$ cat config.mk
export PLATFORM = asap7
export DESIGN_NAME = jtkiwi_sndctl
export DESIGN_NICKNAME = d
export VERILOG_FILES = /design/src/rtl/jtkiwi_snd_pkg.sv /design/src/rtl/jtkiwi_sndctl_wdog.sv /design/src/rtl/jtkiwi_sndctl.sv
export SDC_FILE = /design/constraint.sdc
export NUM_CORES = 1
export LEC_CHECK = 0
export ABC_AREA = 1
export BUFFER_PORTS_ARGS = -buffer_cell BUFx2_ASAP7_75t_R
export CAP_MARGIN = 15
export CORE_ASPECT_RATIO = 0.8
export CORE_UTILIZATION = 44
export CORNER = BC
export CTS_BUF_LIST = BUFx16f_ASAP7_75t_R
export DETAILED_ROUTE_END_ITERATION = 6
export MAX_ROUTING_LAYER = M5
export PLACE_DENSITY = 0.78
export SETUP_SLACK_MARGIN = 2.0
export SLEW_MARGIN = 20
export SYNTH_ARGS = -nofsm -noshare
export SYNTH_HDL_FRONTEND = slang
export SYNTH_HIERARCHICAL = 1
export SYNTH_MINIMUM_KEEP_SIZE = 0
export SYNTH_SLANG_ARGS = --single-unit
$ cat constraint.sdc
# times in ps, capacitances in fF
create_clock -name clk -period 155 [get_ports clk]
set_input_delay 23.25 -clock clk [delete_from_list [all_inputs] [get_ports clk]]
set_output_delay 23.25 -clock clk [all_outputs]
set_load 5 [all_outputs]
$ cat src/rtl/jtkiwi_snd_pkg.sv
// Shared definitions for the Kiwi sound CPU control block:
// memory-map region codes and the region decoder used by the sound controller.
package jtkiwi_snd_pkg;

  localparam logic [3:0] REG_BANK  = 4'hA;
  localparam logic [3:0] REG_FM    = 4'hB;
  localparam logic [3:0] REG_CAB   = 4'hC;
  localparam logic [3:0] REG_RAM0  = 4'hD;
  localparam logic [3:0] REG_RAM1  = 4'hE;
  localparam logic [3:0] ROM_LIMIT = 4'hA;

  typedef enum logic [2:0] {
    RG_NONE,
    RG_ROM,
    RG_BANK,
    RG_FM,
    RG_CAB,
    RG_RAM
  } region_e;

  function automatic region_e region_of(input logic [3:0] hi);
    region_e rg;
    rg = RG_NONE;
    if (hi < ROM_LIMIT) begin
      rg = RG_ROM;
    end else begin
      case (hi)
        REG_BANK: rg = RG_BANK;
        REG_FM:   rg = RG_FM;
        REG_CAB:  rg = RG_CAB;
        REG_RAM0,
        REG_RAM1: rg = RG_RAM;
        default:  rg = RG_NONE;
      endcase
    end
    return rg;
  endfunction

endpackage

$ cat src/rtl/jtkiwi_sndctl_wdog.sv
// LVBL falling-edge detector and frame watchdog. The edge pulse also feeds
// the VBLANK interrupt; bank writes from the sound CPU keep the watchdog fed.
module jtkiwi_sndctl_wdog #(
  parameter int unsigned WDOG_EN     = 1,
  parameter int unsigned WDOG_FRAMES = 8
)(
  input  logic clk,
  input  logic comb_rstn,
  input  logic i_lvbl,
  input  logic i_bank_we,
  output logic o_vb_edge,
  output logic o_wdog_rst
);

  localparam logic [7:0] LAST_FRAME = 8'(WDOG_FRAMES - 1);

  logic       r_lvbl_last;
  logic [7:0] r_frames;
  logic       r_wdog;
  logic       w_edge;

  // r_lvbl_last resets low, so no edge is seen until LVBL has been sampled high
  assign w_edge = r_lvbl_last && !i_lvbl;

  always_ff @(posedge clk or negedge comb_rstn) begin
    if (!comb_rstn) begin
      r_lvbl_last <= 1'b0;
      r_frames    <= '0;
      r_wdog      <= 1'b0;
    end else begin
      r_lvbl_last <= i_lvbl;
      r_wdog      <= 1'b0;
      if (i_bank_we) begin
        r_frames <= '0;
      end else if (w_edge) begin
        if (r_frames == LAST_FRAME) begin
          r_frames <= '0;
          r_wdog   <= (WDOG_EN != 0);
        end else begin
          r_frames <= r_frames + 8'd1;
        end
      end
    end
  end

  assign o_vb_edge  = w_edge;
  assign o_wdog_rst = r_wdog;

endmodule

$ cat src/rtl/jtkiwi_sndctl.sv
// Sound Z80 control: registered address decode, ROM banking, read-data mux,
// VBLANK interrupt, FM wait stretching and frame watchdog.
module jtkiwi_sndctl #(
  parameter int unsigned BANKW       = 2,
  parameter int unsigned FMWAIT      = 1,
  parameter int unsigned WDOG_EN     = 1,
  parameter int unsigned WDOG_FRAMES = 8,
  parameter int unsigned IRQ_M1      = 0
)(
  input  logic               clk,
  input  logic               comb_rstn,
  input  logic               cen6,
  input  logic               LVBL,
  input  logic [15:0]        A,
  input  logic               mreq_n,
  input  logic               rfsh_n,
  input  logic               iorq_n,
  input  logic               m1_n,
  input  logic               wr_n,
  input  logic [7:0]         cpu_dout,
  input  logic [7:0]         rom_data,
  input  logic [7:0]         ram_dout,
  input  logic [7:0]         fm_dout,
  input  logic [7:0]         cab_dout,
  input  logic               mshramen,
  output logic [13+BANKW:0]  rom_addr,
  output logic               rom_cs,
  output logic               fm_cs,
  output logic               cab_cs,
  output logic               ram_cs,
  output logic [BANKW-1:0]   bank,
  output logic               mcu_rst,
  output logic [7:0]         din,
  output logic               int_n,
  output logic               dev_busy,
  output logic               wdog_rst
);
  import jtkiwi_snd_pkg::*;

  localparam int unsigned ROMW = 14 + BANKW;

  region_e          w_region;
  logic             w_mem_acc;
  logic             w_bank_we;
  logic             w_vb_edge;
  logic             w_irq_ack;
  logic             w_fm_busy;
  logic             w_unused;

  logic             r_rom_cs, r_fm_cs, r_cab_cs, r_ram_cs, r_bank_cs;
  logic [BANKW-1:0] r_bank;
  logic             r_mcu_rst;
  logic [7:0]       r_din;
  logic             r_irq;
  logic             r_fm_last;
  logic [3:0]       r_fm_cnt;

  assign w_mem_acc = !mreq_n && rfsh_n;
  assign w_region  = region_of(A[15:12]);
  // The bank region select is registered like the others; the write lands one clk later
  assign w_bank_we = r_bank_cs && !wr_n;
  assign w_unused  = &{1'b0, cpu_dout};

  always_ff @(posedge clk or negedge comb_rstn) begin
    if (!comb_rstn) begin
      r_rom_cs  <= 1'b0;
      r_fm_cs   <= 1'b0;
      r_cab_cs  <= 1'b0;
      r_ram_cs  <= 1'b0;
      r_bank_cs <= 1'b0;
    end else begin
      r_rom_cs  <= w_mem_acc && (w_region == RG_ROM);
      r_fm_cs   <= w_mem_acc && (w_region == RG_FM);
      r_cab_cs  <= w_mem_acc && (w_region == RG_CAB);
      r_ram_cs  <= w_mem_acc && (w_region == RG_RAM);
      r_bank_cs <= w_mem_acc && (w_region == RG_BANK);
    end
  end

  always_ff @(posedge clk or negedge comb_rstn) begin
    if (!comb_rstn) begin
      r_bank    <= '0;
      r_mcu_rst <= 1'b0;
    end else if (w_bank_we) begin
      r_bank    <= cpu_dout[BANKW-1:0];
      r_mcu_rst <= cpu_dout[BANKW];
    end
  end

  always_ff @(posedge clk or negedge comb_rstn) begin
    if (!comb_rstn) begin
      r_din <= '0;
    end else begin
      if (r_rom_cs)      r_din <= rom_data;
      else if (r_ram_cs) r_din <= ram_dout;
      else if (r_fm_cs)  r_din <= fm_dout;
      else if (r_cab_cs) r_din <= cab_dout;
      else               r_din <= '0;
    end
  end

  assign w_irq_ack = (IRQ_M1 != 0) ? (!iorq_n && !m1_n) : !iorq_n;

  always_ff @(posedge clk or negedge comb_rstn) begin
    if (!comb_rstn) begin
      r_irq <= 1'b0;
    end else if (w_vb_edge) begin
      r_irq <= 1'b1;
    end else if (w_irq_ack) begin
      r_irq <= 1'b0;
    end
  end

  always_ff @(posedge clk or negedge comb_rstn) begin
    if (!comb_rstn) begin
      r_fm_last <= 1'b0;
      r_fm_cnt  <= '0;
    end else if (cen6) begin
      r_fm_last <= r_fm_cs;
      if (r_fm_cs && !r_fm_last) begin
        r_fm_cnt <= 4'(FMWAIT);
      end else if (r_fm_cnt != 4'd0) begin
        r_fm_cnt <= r_fm_cnt - 4'd1;
      end
    end
  end

  assign w_fm_busy = (r_fm_cnt != 4'd0);

  jtkiwi_sndctl_wdog #(
    .WDOG_EN     (WDOG_EN),
    .WDOG_FRAMES (WDOG_FRAMES)
  ) u_wdog (
    .clk        (clk),
    .comb_rstn  (comb_rstn),
    .i_lvbl     (LVBL),
    .i_bank_we  (w_bank_we),
    .o_vb_edge  (w_vb_edge),
    .o_wdog_rst (wdog_rst)
  );

  assign rom_addr = A[15] ? {1'b1, r_bank, A[12:0]} : ROMW'(A[14:0]);
  assign rom_cs   = r_rom_cs;
  assign fm_cs    = r_fm_cs;
  assign cab_cs   = r_cab_cs;
  assign ram_cs   = r_ram_cs;
  assign bank     = r_bank;
  assign mcu_rst  = r_mcu_rst;
  assign din      = r_din;
  assign int_n    = !r_irq;
  assign dev_busy = (mshramen && r_ram_cs) || w_fm_busy;

endmodule

Word-level counts from Yosys, hierarchy flattened:

Index checks and enable logic that the tools add are counted.

* $lt $le $gt $ge: 1
* reduce and logical (&&, ||, !) cells: 21
* add/subtract/negate cells: 2
* equality and inequality tests: 12
* mux-type cells: 17

Operators with widths (number)
* two-way mux 8 bit: 7
* == test 4 bit, second input constant: 5
* two-way mux 16 bit: 1
* case mux 3 bit (4 select lines): 1
* logical AND 1 bit: 10
* adder 8 x 1 -> 8 bit, second input constant: 1
* == test 8 x 3 -> 1 bit, second input constant: 1
* two-way mux 4 bit: 2
* == test 3 x 2 -> 1 bit, second input constant: 2
* == test 3 bit, second input constant: 2
* logical NOT 1 bit: 5
* two-way mux 1 bit: 5
* less-than comparator 4 bit, second input constant: 1
* nonzero test 2 bit: 2
* nonzero test 4 bit: 1
* subtractor 4 x 1 -> 4 bit, second input constant: 1
* == test 3 x 1 -> 1 bit, second input constant: 1
* two-way mux 3 bit: 1
* != test 2 x 1 -> 1 bit, second input constant: 1
* AND reduction 2 bit: 1
* OR reduction 2 bit: 1
* logical OR 1 bit: 1

* output and inout port bits: 34
* flip-flop bits (word level): 32
* logic and storage cells: 67

Longest topological paths before layout:

Gate-level depths: netlist of run 1.

* word-level depth: 6
* depth in mapped cells: 7

Hierarchy:

Netlist of run 1, hierarchy kept.

Modules (own cells, without submodules)
* jtkiwi_sndctl: area each 20.616 µm², times used 1, cells each 167
* jtkiwi_sndctl_wdog: area each 8.369 µm², times used 1, cells each 57

Worst setup path after synthesis of run 1:

OpenSTA, ideal clock, no wires.

* path type: reg2reg
* from: reg u_wdog.r_frames[1]
* to: reg u_wdog.r_frames[6]
* stages on the path, launching flop included: 6
* arrival time: 136.3 ps
* required time: 140.2 ps
* slack: 3.9 ps
* path buffers: 0
* cells stage by stage: DFFASRHQNx1 NOR2x2 NAND2x2 NOR2x1 NAND2x1 AND3x2

* cells in the longest elaborated chain, start to end: 4
* elaborated cells between the ends (all ways): 5

Ends and longest elaborated chain
* start: declaration: line jtkiwi_sndctl_wdog.sv:18 `logic [7:0] r_frames;`
* start signal: assignment: line jtkiwi_sndctl_wdog.sv:40 `r_frames <= r_frames + 8'd1;`
* adder 8 x 1 -> 8 bit / == test 8 x 3 -> 1 bit (equally long branches): line jtkiwi_sndctl_wdog.sv:40, jtkiwi_sndctl_wdog.sv:36
* two-way mux 8 bit *: line jtkiwi_sndctl_wdog.sv:36 `if (r_frames == LAST_FRAME) begin`
* two-way mux 8 bit *: line jtkiwi_sndctl_wdog.sv:35 `end else if (w_edge) begin`
* two-way mux 8 bit *: line jtkiwi_sndctl_wdog.sv:33 `if (i_bank_we) begin`

Mark *: on every way between the ends. The rest lies on a longest branch, timed or not. The select of a mux whose other input is x is not followed.
A chain may end at the register's enable or synchronous reset.

Worst setup path in the final report of run 1:

* from: reg r_fm_cnt[2]
* to: out dev_busy

* cells in the longest elaborated chain, start to end: 2

Ends and longest elaborated chain
* start: declaration: line jtkiwi_sndctl.sv:56 `logic [3:0] r_fm_cnt;`
* start signal: assignment: line jtkiwi_sndctl.sv:121 `r_fm_cnt <= 4'(FMWAIT);`
* start signal: assignment: line jtkiwi_sndctl.sv:123 `r_fm_cnt <= r_fm_cnt - 4'd1;`
* nonzero test 4 bit: line jtkiwi_sndctl.sv:128 `assign w_fm_busy = (r_fm_cnt != 4'd0);`
* logical OR 1 bit: line jtkiwi_sndctl.sv:151 `assign dev_busy = (mshramen && r_ram_cs) || w_fm_busy;`
* end: declaration: line jtkiwi_sndctl.sv:35 `output logic dev_busy,`

No other way between the ends.

==> results of run 1 <==
what timing repair did:
| item | in CTS | in global routing |
|---|---|---|
| setup endpoints to repair | 3 | 2 |
| hold buffers | 1 | 0 |
| resized for setup | 2 | 2 |
| endpoints found under the hold margin | 1 | 0 |
| setup buffers | 5 | 0 |
| pin swaps | 3 | 0 |
cell families after synthesis:
logic type / after synthesis
buf+inv: 66
simple gates: 63
compound gates: 60
flops: 32
other cells: 2
xor+xnor: 1
metal layers:
| metal | global-route usage [%] | vias up |
|---|---|---|
| M2 | 16.0 | 1097 |
| M5 | 2.61 | 0 |
| M1 | - | 864 |
| M4 | 2.20 | 54 |
| M7 | - | - |
| M3 | 12.3 | 117 |
| M6 | - | 0 |
through the flow:
stage	hold WS (ps)	instance area (um2)
2_1_floorplan	6.35	30.3
5_1_grt	3.28	38.4
3_3_place_gp	26.7	36.0
4_1_cts	2.91	38.3
6_report	3.75	38.4
3_5_place_dp	27.2	36.0
final cells by class:
type / instances / share of cell area, %
Tie cell: 32 / 3.65
Multi-Input combinational cell: 124 / 32.9
Sequential cell: 32 / 31.6
Inverter: 46 / 5.78
Timing Repair Buffer: 87 / 17.4
Clock buffer: 5 / 4.18
Clock inverter: 3 / 0.570
Tap cell: 52 / 3.95
report_power, final:
part	internal [mW]	leakage [nW]	switching, mW
logic	0.213	15.2	0.248
registers	0.306	3.48	0.0559
clock network	0.302	1.78	0.146
flip-flops by register name, summed over array words and instances, names as in the netlist:
register and count:
din 8, u_wdog/r_frames 8, r_fm_cnt 4, bank 2
cab_cs 1, fm_cs 1, mcu_rst 1, r_bank_cs 1
r_fm_last 1, r_irq 1, ram_cs 1, rom_cs 1
u_wdog/o_wdog_rst 1, u_wdog/r_lvbl_last 1
cell usage after synthesis (all sizes together), types with 2 or more instances:
cell	n	area [um2]
AO21	19	1.66
BUF	20	1.92
TIEHI	2	0.0875
AND3	14	1.24
NOR3	3	0.481
OAI21	27	3.15
NAND2	18	1.69
AOI21	3	0.350
NOR2	21	2.01
OA21	9	0.919
INV	46	2.22
DFFASRHQN	32	12.1
AND2	4	0.350
AND4	2	0.204
worst paths after layout:
| check | to |
|---|---|
| max | dev_busy |
| min | r_fm_cnt[3]$_DFFE_PN0P_ |
| max reg2reg | r_fm_cnt[2]$_DFFE_PN0P_ |
| min reg2reg | u_wdog/r_frames[5]$_DFFE_PN0P_ |
| max in group asynchronous | din[3]$_DFF_PN0_ |
| min in group asynchronous | bank[0]$_DFFE_PN0P_ |
worst max-delay path: stages (launching register included):
cell and delay, ps:
DFFASRHQNx1 46, NAND2x1 16, NOR2x1 13, INVx1 7
AO21x1 11, BUFx3 16
==> results.cfg, run 1 <==
[sta]
rsz0062_at_grt = true
fin_ws_ps = -10.2
tns_ps = -10.2
hold_viol = 0
slew_viol_final = 0
post-route-period-util_pct = 107
timing.fmax_ghz = 6.05
worst_pin_slew_ps = 110
finalSetupViolCount = 1
period_needed_ps = 165
clock_skew_ps = 2.67
slew_headroom_pct = 65.6

[worst_setup_path]
r2r_slack_ps = 10
r2r_start = fm_cs$_DFF_PN0_
worst-r2r-cell-count = 6
cp-startpoint = r_fm_cnt[2]$_DFFE_PN0P_
critical_path_required_ps = 132
crit_arrival_ps = 142
crit_type = reg2out
start_kind = flip-flop
critPathMaxFanout = 3
cp-end-kind = output pin

[cells_and_area]
final_common_cell = BUFx2
stdcell_count = 381
nets = 394
multi_input_area_um2 = 12.6
area_growth_pct = 32.4
register_area_um2 = 12.1
layout_common_cells = 69 x BUFx2, 41 x INVx1, 32 x DFFASRHQNx1, 32 x TIEHIx1, 27 x OAI21x1
fin_util_pct = 60.6
nFillCells = 336
diodes = 0
drive_gt1_share_pct = 36.5

[min_path]
whs_path_depth = 2
hold_path.class = in2reg
min_from = cen6

[grt]
grt_use_total_pct = 8.76
grt_max_degree = 33
grt_pass1_wl_um = 895
first_global_vias = 2028
overflow = 0

[power_and_ir_drop]
total_power_mw = 1.27
p_per_area_mw_per_mm2 = 33100
p_leak_nw = 20.4
ir_drop_mv = 11.6

[synth]
yosys_warnings = 33
synth_comb_area_leader = compound AO/OA/AOI/OAI gates
synth_cell_type_count = 28
synth_ff_type = DFFASRHQNx1
yosys.area_share.simple_pct = 21.2
ys_seq_area_share_pct = 41.9
synth_compound_area_share_pct = 21.8
synth_area_um2 = 29.0
synth_fa_ha_area_share_pct = 0
async_flop_share_pct = 100
synth_xor_area_share_pct = 0.553
synth_seq_cells = 32
syn_inst = 224
syn_area_per_cell_um2 = 0.129

[drt]
drt_first_pass_iters = 3
drcViolationCount = 0
antenna_left = 0
wirelength_m2_um = 230
vias_per_cell = 5.60
highest_layer = M5
num_vias = 2132
drt_iter0_markers = 41
m3WireLength_um = 242
wl_m4_um = 48
drt-wirelength-per-cell_um = 1.45
drt_wl_total_um = 553

[cts]
clk_path_buf_depth = 2
cts_tree = done
clk_latency_ps = 31
cts_made_buffers = 5
h-tree-depth = 2
clock_tree.root_cell = BUFx16f
cts.reportedPaths.clkPinSlew_ps = 7
cts.sinks = 32

[placed_design]
dp_cells = 367
dp_hpwl_um = 444
place_congestion = 0.565
numPortBuffers = 69
place_ws_ps = 11.8

[job]
cap_viol_max_count = 0

[floorplan]
core_area_um2 = 63.3
row_count = 26
dieArea_um2 = 103
die_y_um = 9.26
io_pins = 100
floorplan.initialDensity_pct = 45.8
fp.dieW_um = 11.1

[outcome]
violations = setup timing
status = finished, violations left
(Power assumes the default switching activity.)
==> run 2: changes to the inputs <==
Settings changed: RECOVER_POWER set to 100.
==> run 2 against run 1 <==
  * The run still ends with setup timing unresolved
  * First-iteration DRC count fell by 4.9%
  * Count of clock-buffer cells in the layout did not move
  * Sequential power barely moved
  * Register-to-register slack barely moved
  * Hold slack got worse by 0.070 ps
  * Critical path depth did not move
  * Fmax rose by 0.15%
  * Final cell count did not move
  * Global-route usage did not move
  * Sequential share of layout area rose by 0.18 points
  * Largest cell class unchanged
==> results.cfg, run 2 (synthesized netlist as in run 1, its figures left out) <==
[outcome]
status = finished, violations left
violations = setup timing

[worst_setup_path]
critical_path.cell_chain = NAND2x1 > NOR2x1 > INVx1 > AO21x1 > BUFx3
cp-end-kind = output pin
critical_path_required_ps = 132
critPathMaxStageDelay_ps = 46
cp-startpoint = r_fm_cnt[2]$_DFFE_PN0P_
start_kind = flip-flop
crit_arrival_ps = 142
critPathSlowestCell = DFFASRHQNx1
crit_type = reg2out
r2r_start = u_wdog/r_lvbl_last$_DFF_PN0_
critPathMaxFanout = 3

[grt]
m3_usage_pct = 12.3
gr-max-usage-layer = M2
grt_use_total_pct = 8.76
overflow = 0
grt_pass1_wl_um = 895
first_global_vias = 2028
m2_usage_pct = 16.0
grt_max_degree = 33
grt_util_m4_pct = 2.20

[sta]
post-route-period-util_pct = 106
clock_skew_ps = 2.67
hold-worst-slack_ps = 3.68
slew_headroom_pct = 65.6
slew_viol_final = 0
rsz0062_at_grt = true
timing.fmax_ghz = 6.06
hold_viol = 0
period_needed_ps = 165
fin_ws_ps = -9.93
worst_pin_slew_ps = 110
finalSetupViolCount = 2

[drt]
drcViolationCount = 0
wirelength_m2_um = 230
m3WireLength_um = 242
wl_m4_um = 49
vias_per_cell = 5.65
drt_iter0_markers = 39
antenna_left = 0
drt_first_pass_iters = 3
num_vias = 2151
drt-wirelength-per-cell_um = 1.45
drt_wl_total_um = 554

[floorplan]
die_y_um = 9.26
fp.dieW_um = 11.1
dieArea_um2 = 103
row_count = 26
floorplan.initialDensity_pct = 45.8
core_area_um2 = 63.3
io_pins = 100

[placed_design]
dp_hpwl_um = 444
dp_cells = 367
numPortBuffers = 69
place_congestion = 0.565

[cells_and_area]
layout_common_cells = 75 x BUFx2, 43 x INVx1, 32 x DFFASRHQNx1, 32 x TIEHIx1, 27 x OAI21x1
stdcell_count = 381
area_growth_pct = 31.6
drive_gt1_share_pct = 35.6
final_common_cell = BUFx2
diodes = 0
nets = 394

[min_path]
min_from = cen6
hold_path.class = in2reg

[cts]
cts_made_buffers = 5
cts.sinks = 32
clock_tree.root_cell = BUFx16f
cts.reportedPaths.clkPinSlew_ps = 7
clk_latency_ps = 31
cts_tree = done
h-tree-depth = 2
clk_path_buf_depth = 2

[power_and_ir_drop]
p_per_area_mw_per_mm2 = 33200
p_leak_nw = 20.1
ir_drop_mv = 11.6

[job]
cap_viol_max_count = 0
-- run 2: cell count changes in the layout (fill, tap and decap cells not counted) --
cell,before,now
BUFx2,69,75
BUFx3,17,11
INVx1,41,43
INVx2,4,3
INVx5,1,0
NOR2x1,18,19
NOR2x2,3,2
-- run 2: per-layer routing --
layer / vias to the layer above / share of wire, %
M1: 864 / -
M2: 1110 / 42
M3: 123 / 44
M4: 54 / 8.8
M5: 0 / 5.8
M6: 0 / 0
M7: - / 0
-- run 2: worst max-delay path: cells and delay by family (launching register included) --
| kind | cells | cell delay [ps] |
|---|---|---|
| flops | 1 | 46 |
| buf+inv | 2 | 24 |
| simple gates | 2 | 29 |
| compound gates | 1 | 11 |
-- run 2: worst paths after layout --
| check | cells after the start | slack (ps) | to |
|---|---|---|---|
| worst max-delay path | 5 | -10 | dev_busy |
| worst min-delay path | 2 | 4 | r_fm_cnt[3]$_DFFE_PN0P_ |
| worst max register to register | 6 | 9 | u_wdog/r_frames[7]$_DFFE_PN0P_ |
| worst min register to register | 1 | 45 | u_wdog/r_frames[5]$_DFFE_PN0P_ |
| min in group asynchronous | 1 | 7 | bank[0]$_DFFE_PN0P_ |
| max in group asynchronous | 1 | 122 | din[3]$_DFF_PN0_ |
-- run 2: what timing repair did --
action	4_1_cts	5_1_grt
hold endpoints to repair	1	0
gates cloned	0	0
endpoints found under the setup margin	3	2
hold buffers	1	0
resized for setup	2	2
setup buffers	5	0
pin swaps	3	0
-- run 2: cell type report --
cell class	instances	area, um2
well taps	52	1.52
multi-input cells	124	12.6
clock inverters	3	0.219
inverters	46	2.14
fillers	342	25.2
clock buffers	5	1.60
tie cells	32	1.40
flip-flops and latches	32	12.1
repair buffers	87	6.58
-- run 2: per-stage QoR --
stage / TNS (ps) / util [%] / setup slack (ps) / power [mW] / area, um2
floorplan: 0 / - / 3.93 / 0.712 / 30.3
global placement: 0 / 56.8 / 14.1 / 0.791 / 36.0
detailed placement: 0 / 56.8 / 11.8 / 0.798 / 36.0
CTS: -10.0 / 60.6 / -10.0 / 1.28 / 38.3
global route: -22.9 / 60.3 / -15.0 / 1.30 / 38.2
finish: -14.0 / 60.3 / -9.93 / 1.26 / 38.2
-- run 2: where the power goes --
group          total (mW)  internal, mW  switching, mW
Clock               0.448         0.302          0.146
Sequential          0.362         0.306         0.0554
Combinational       0.455         0.208          0.247
Total                1.26         0.816          0.449
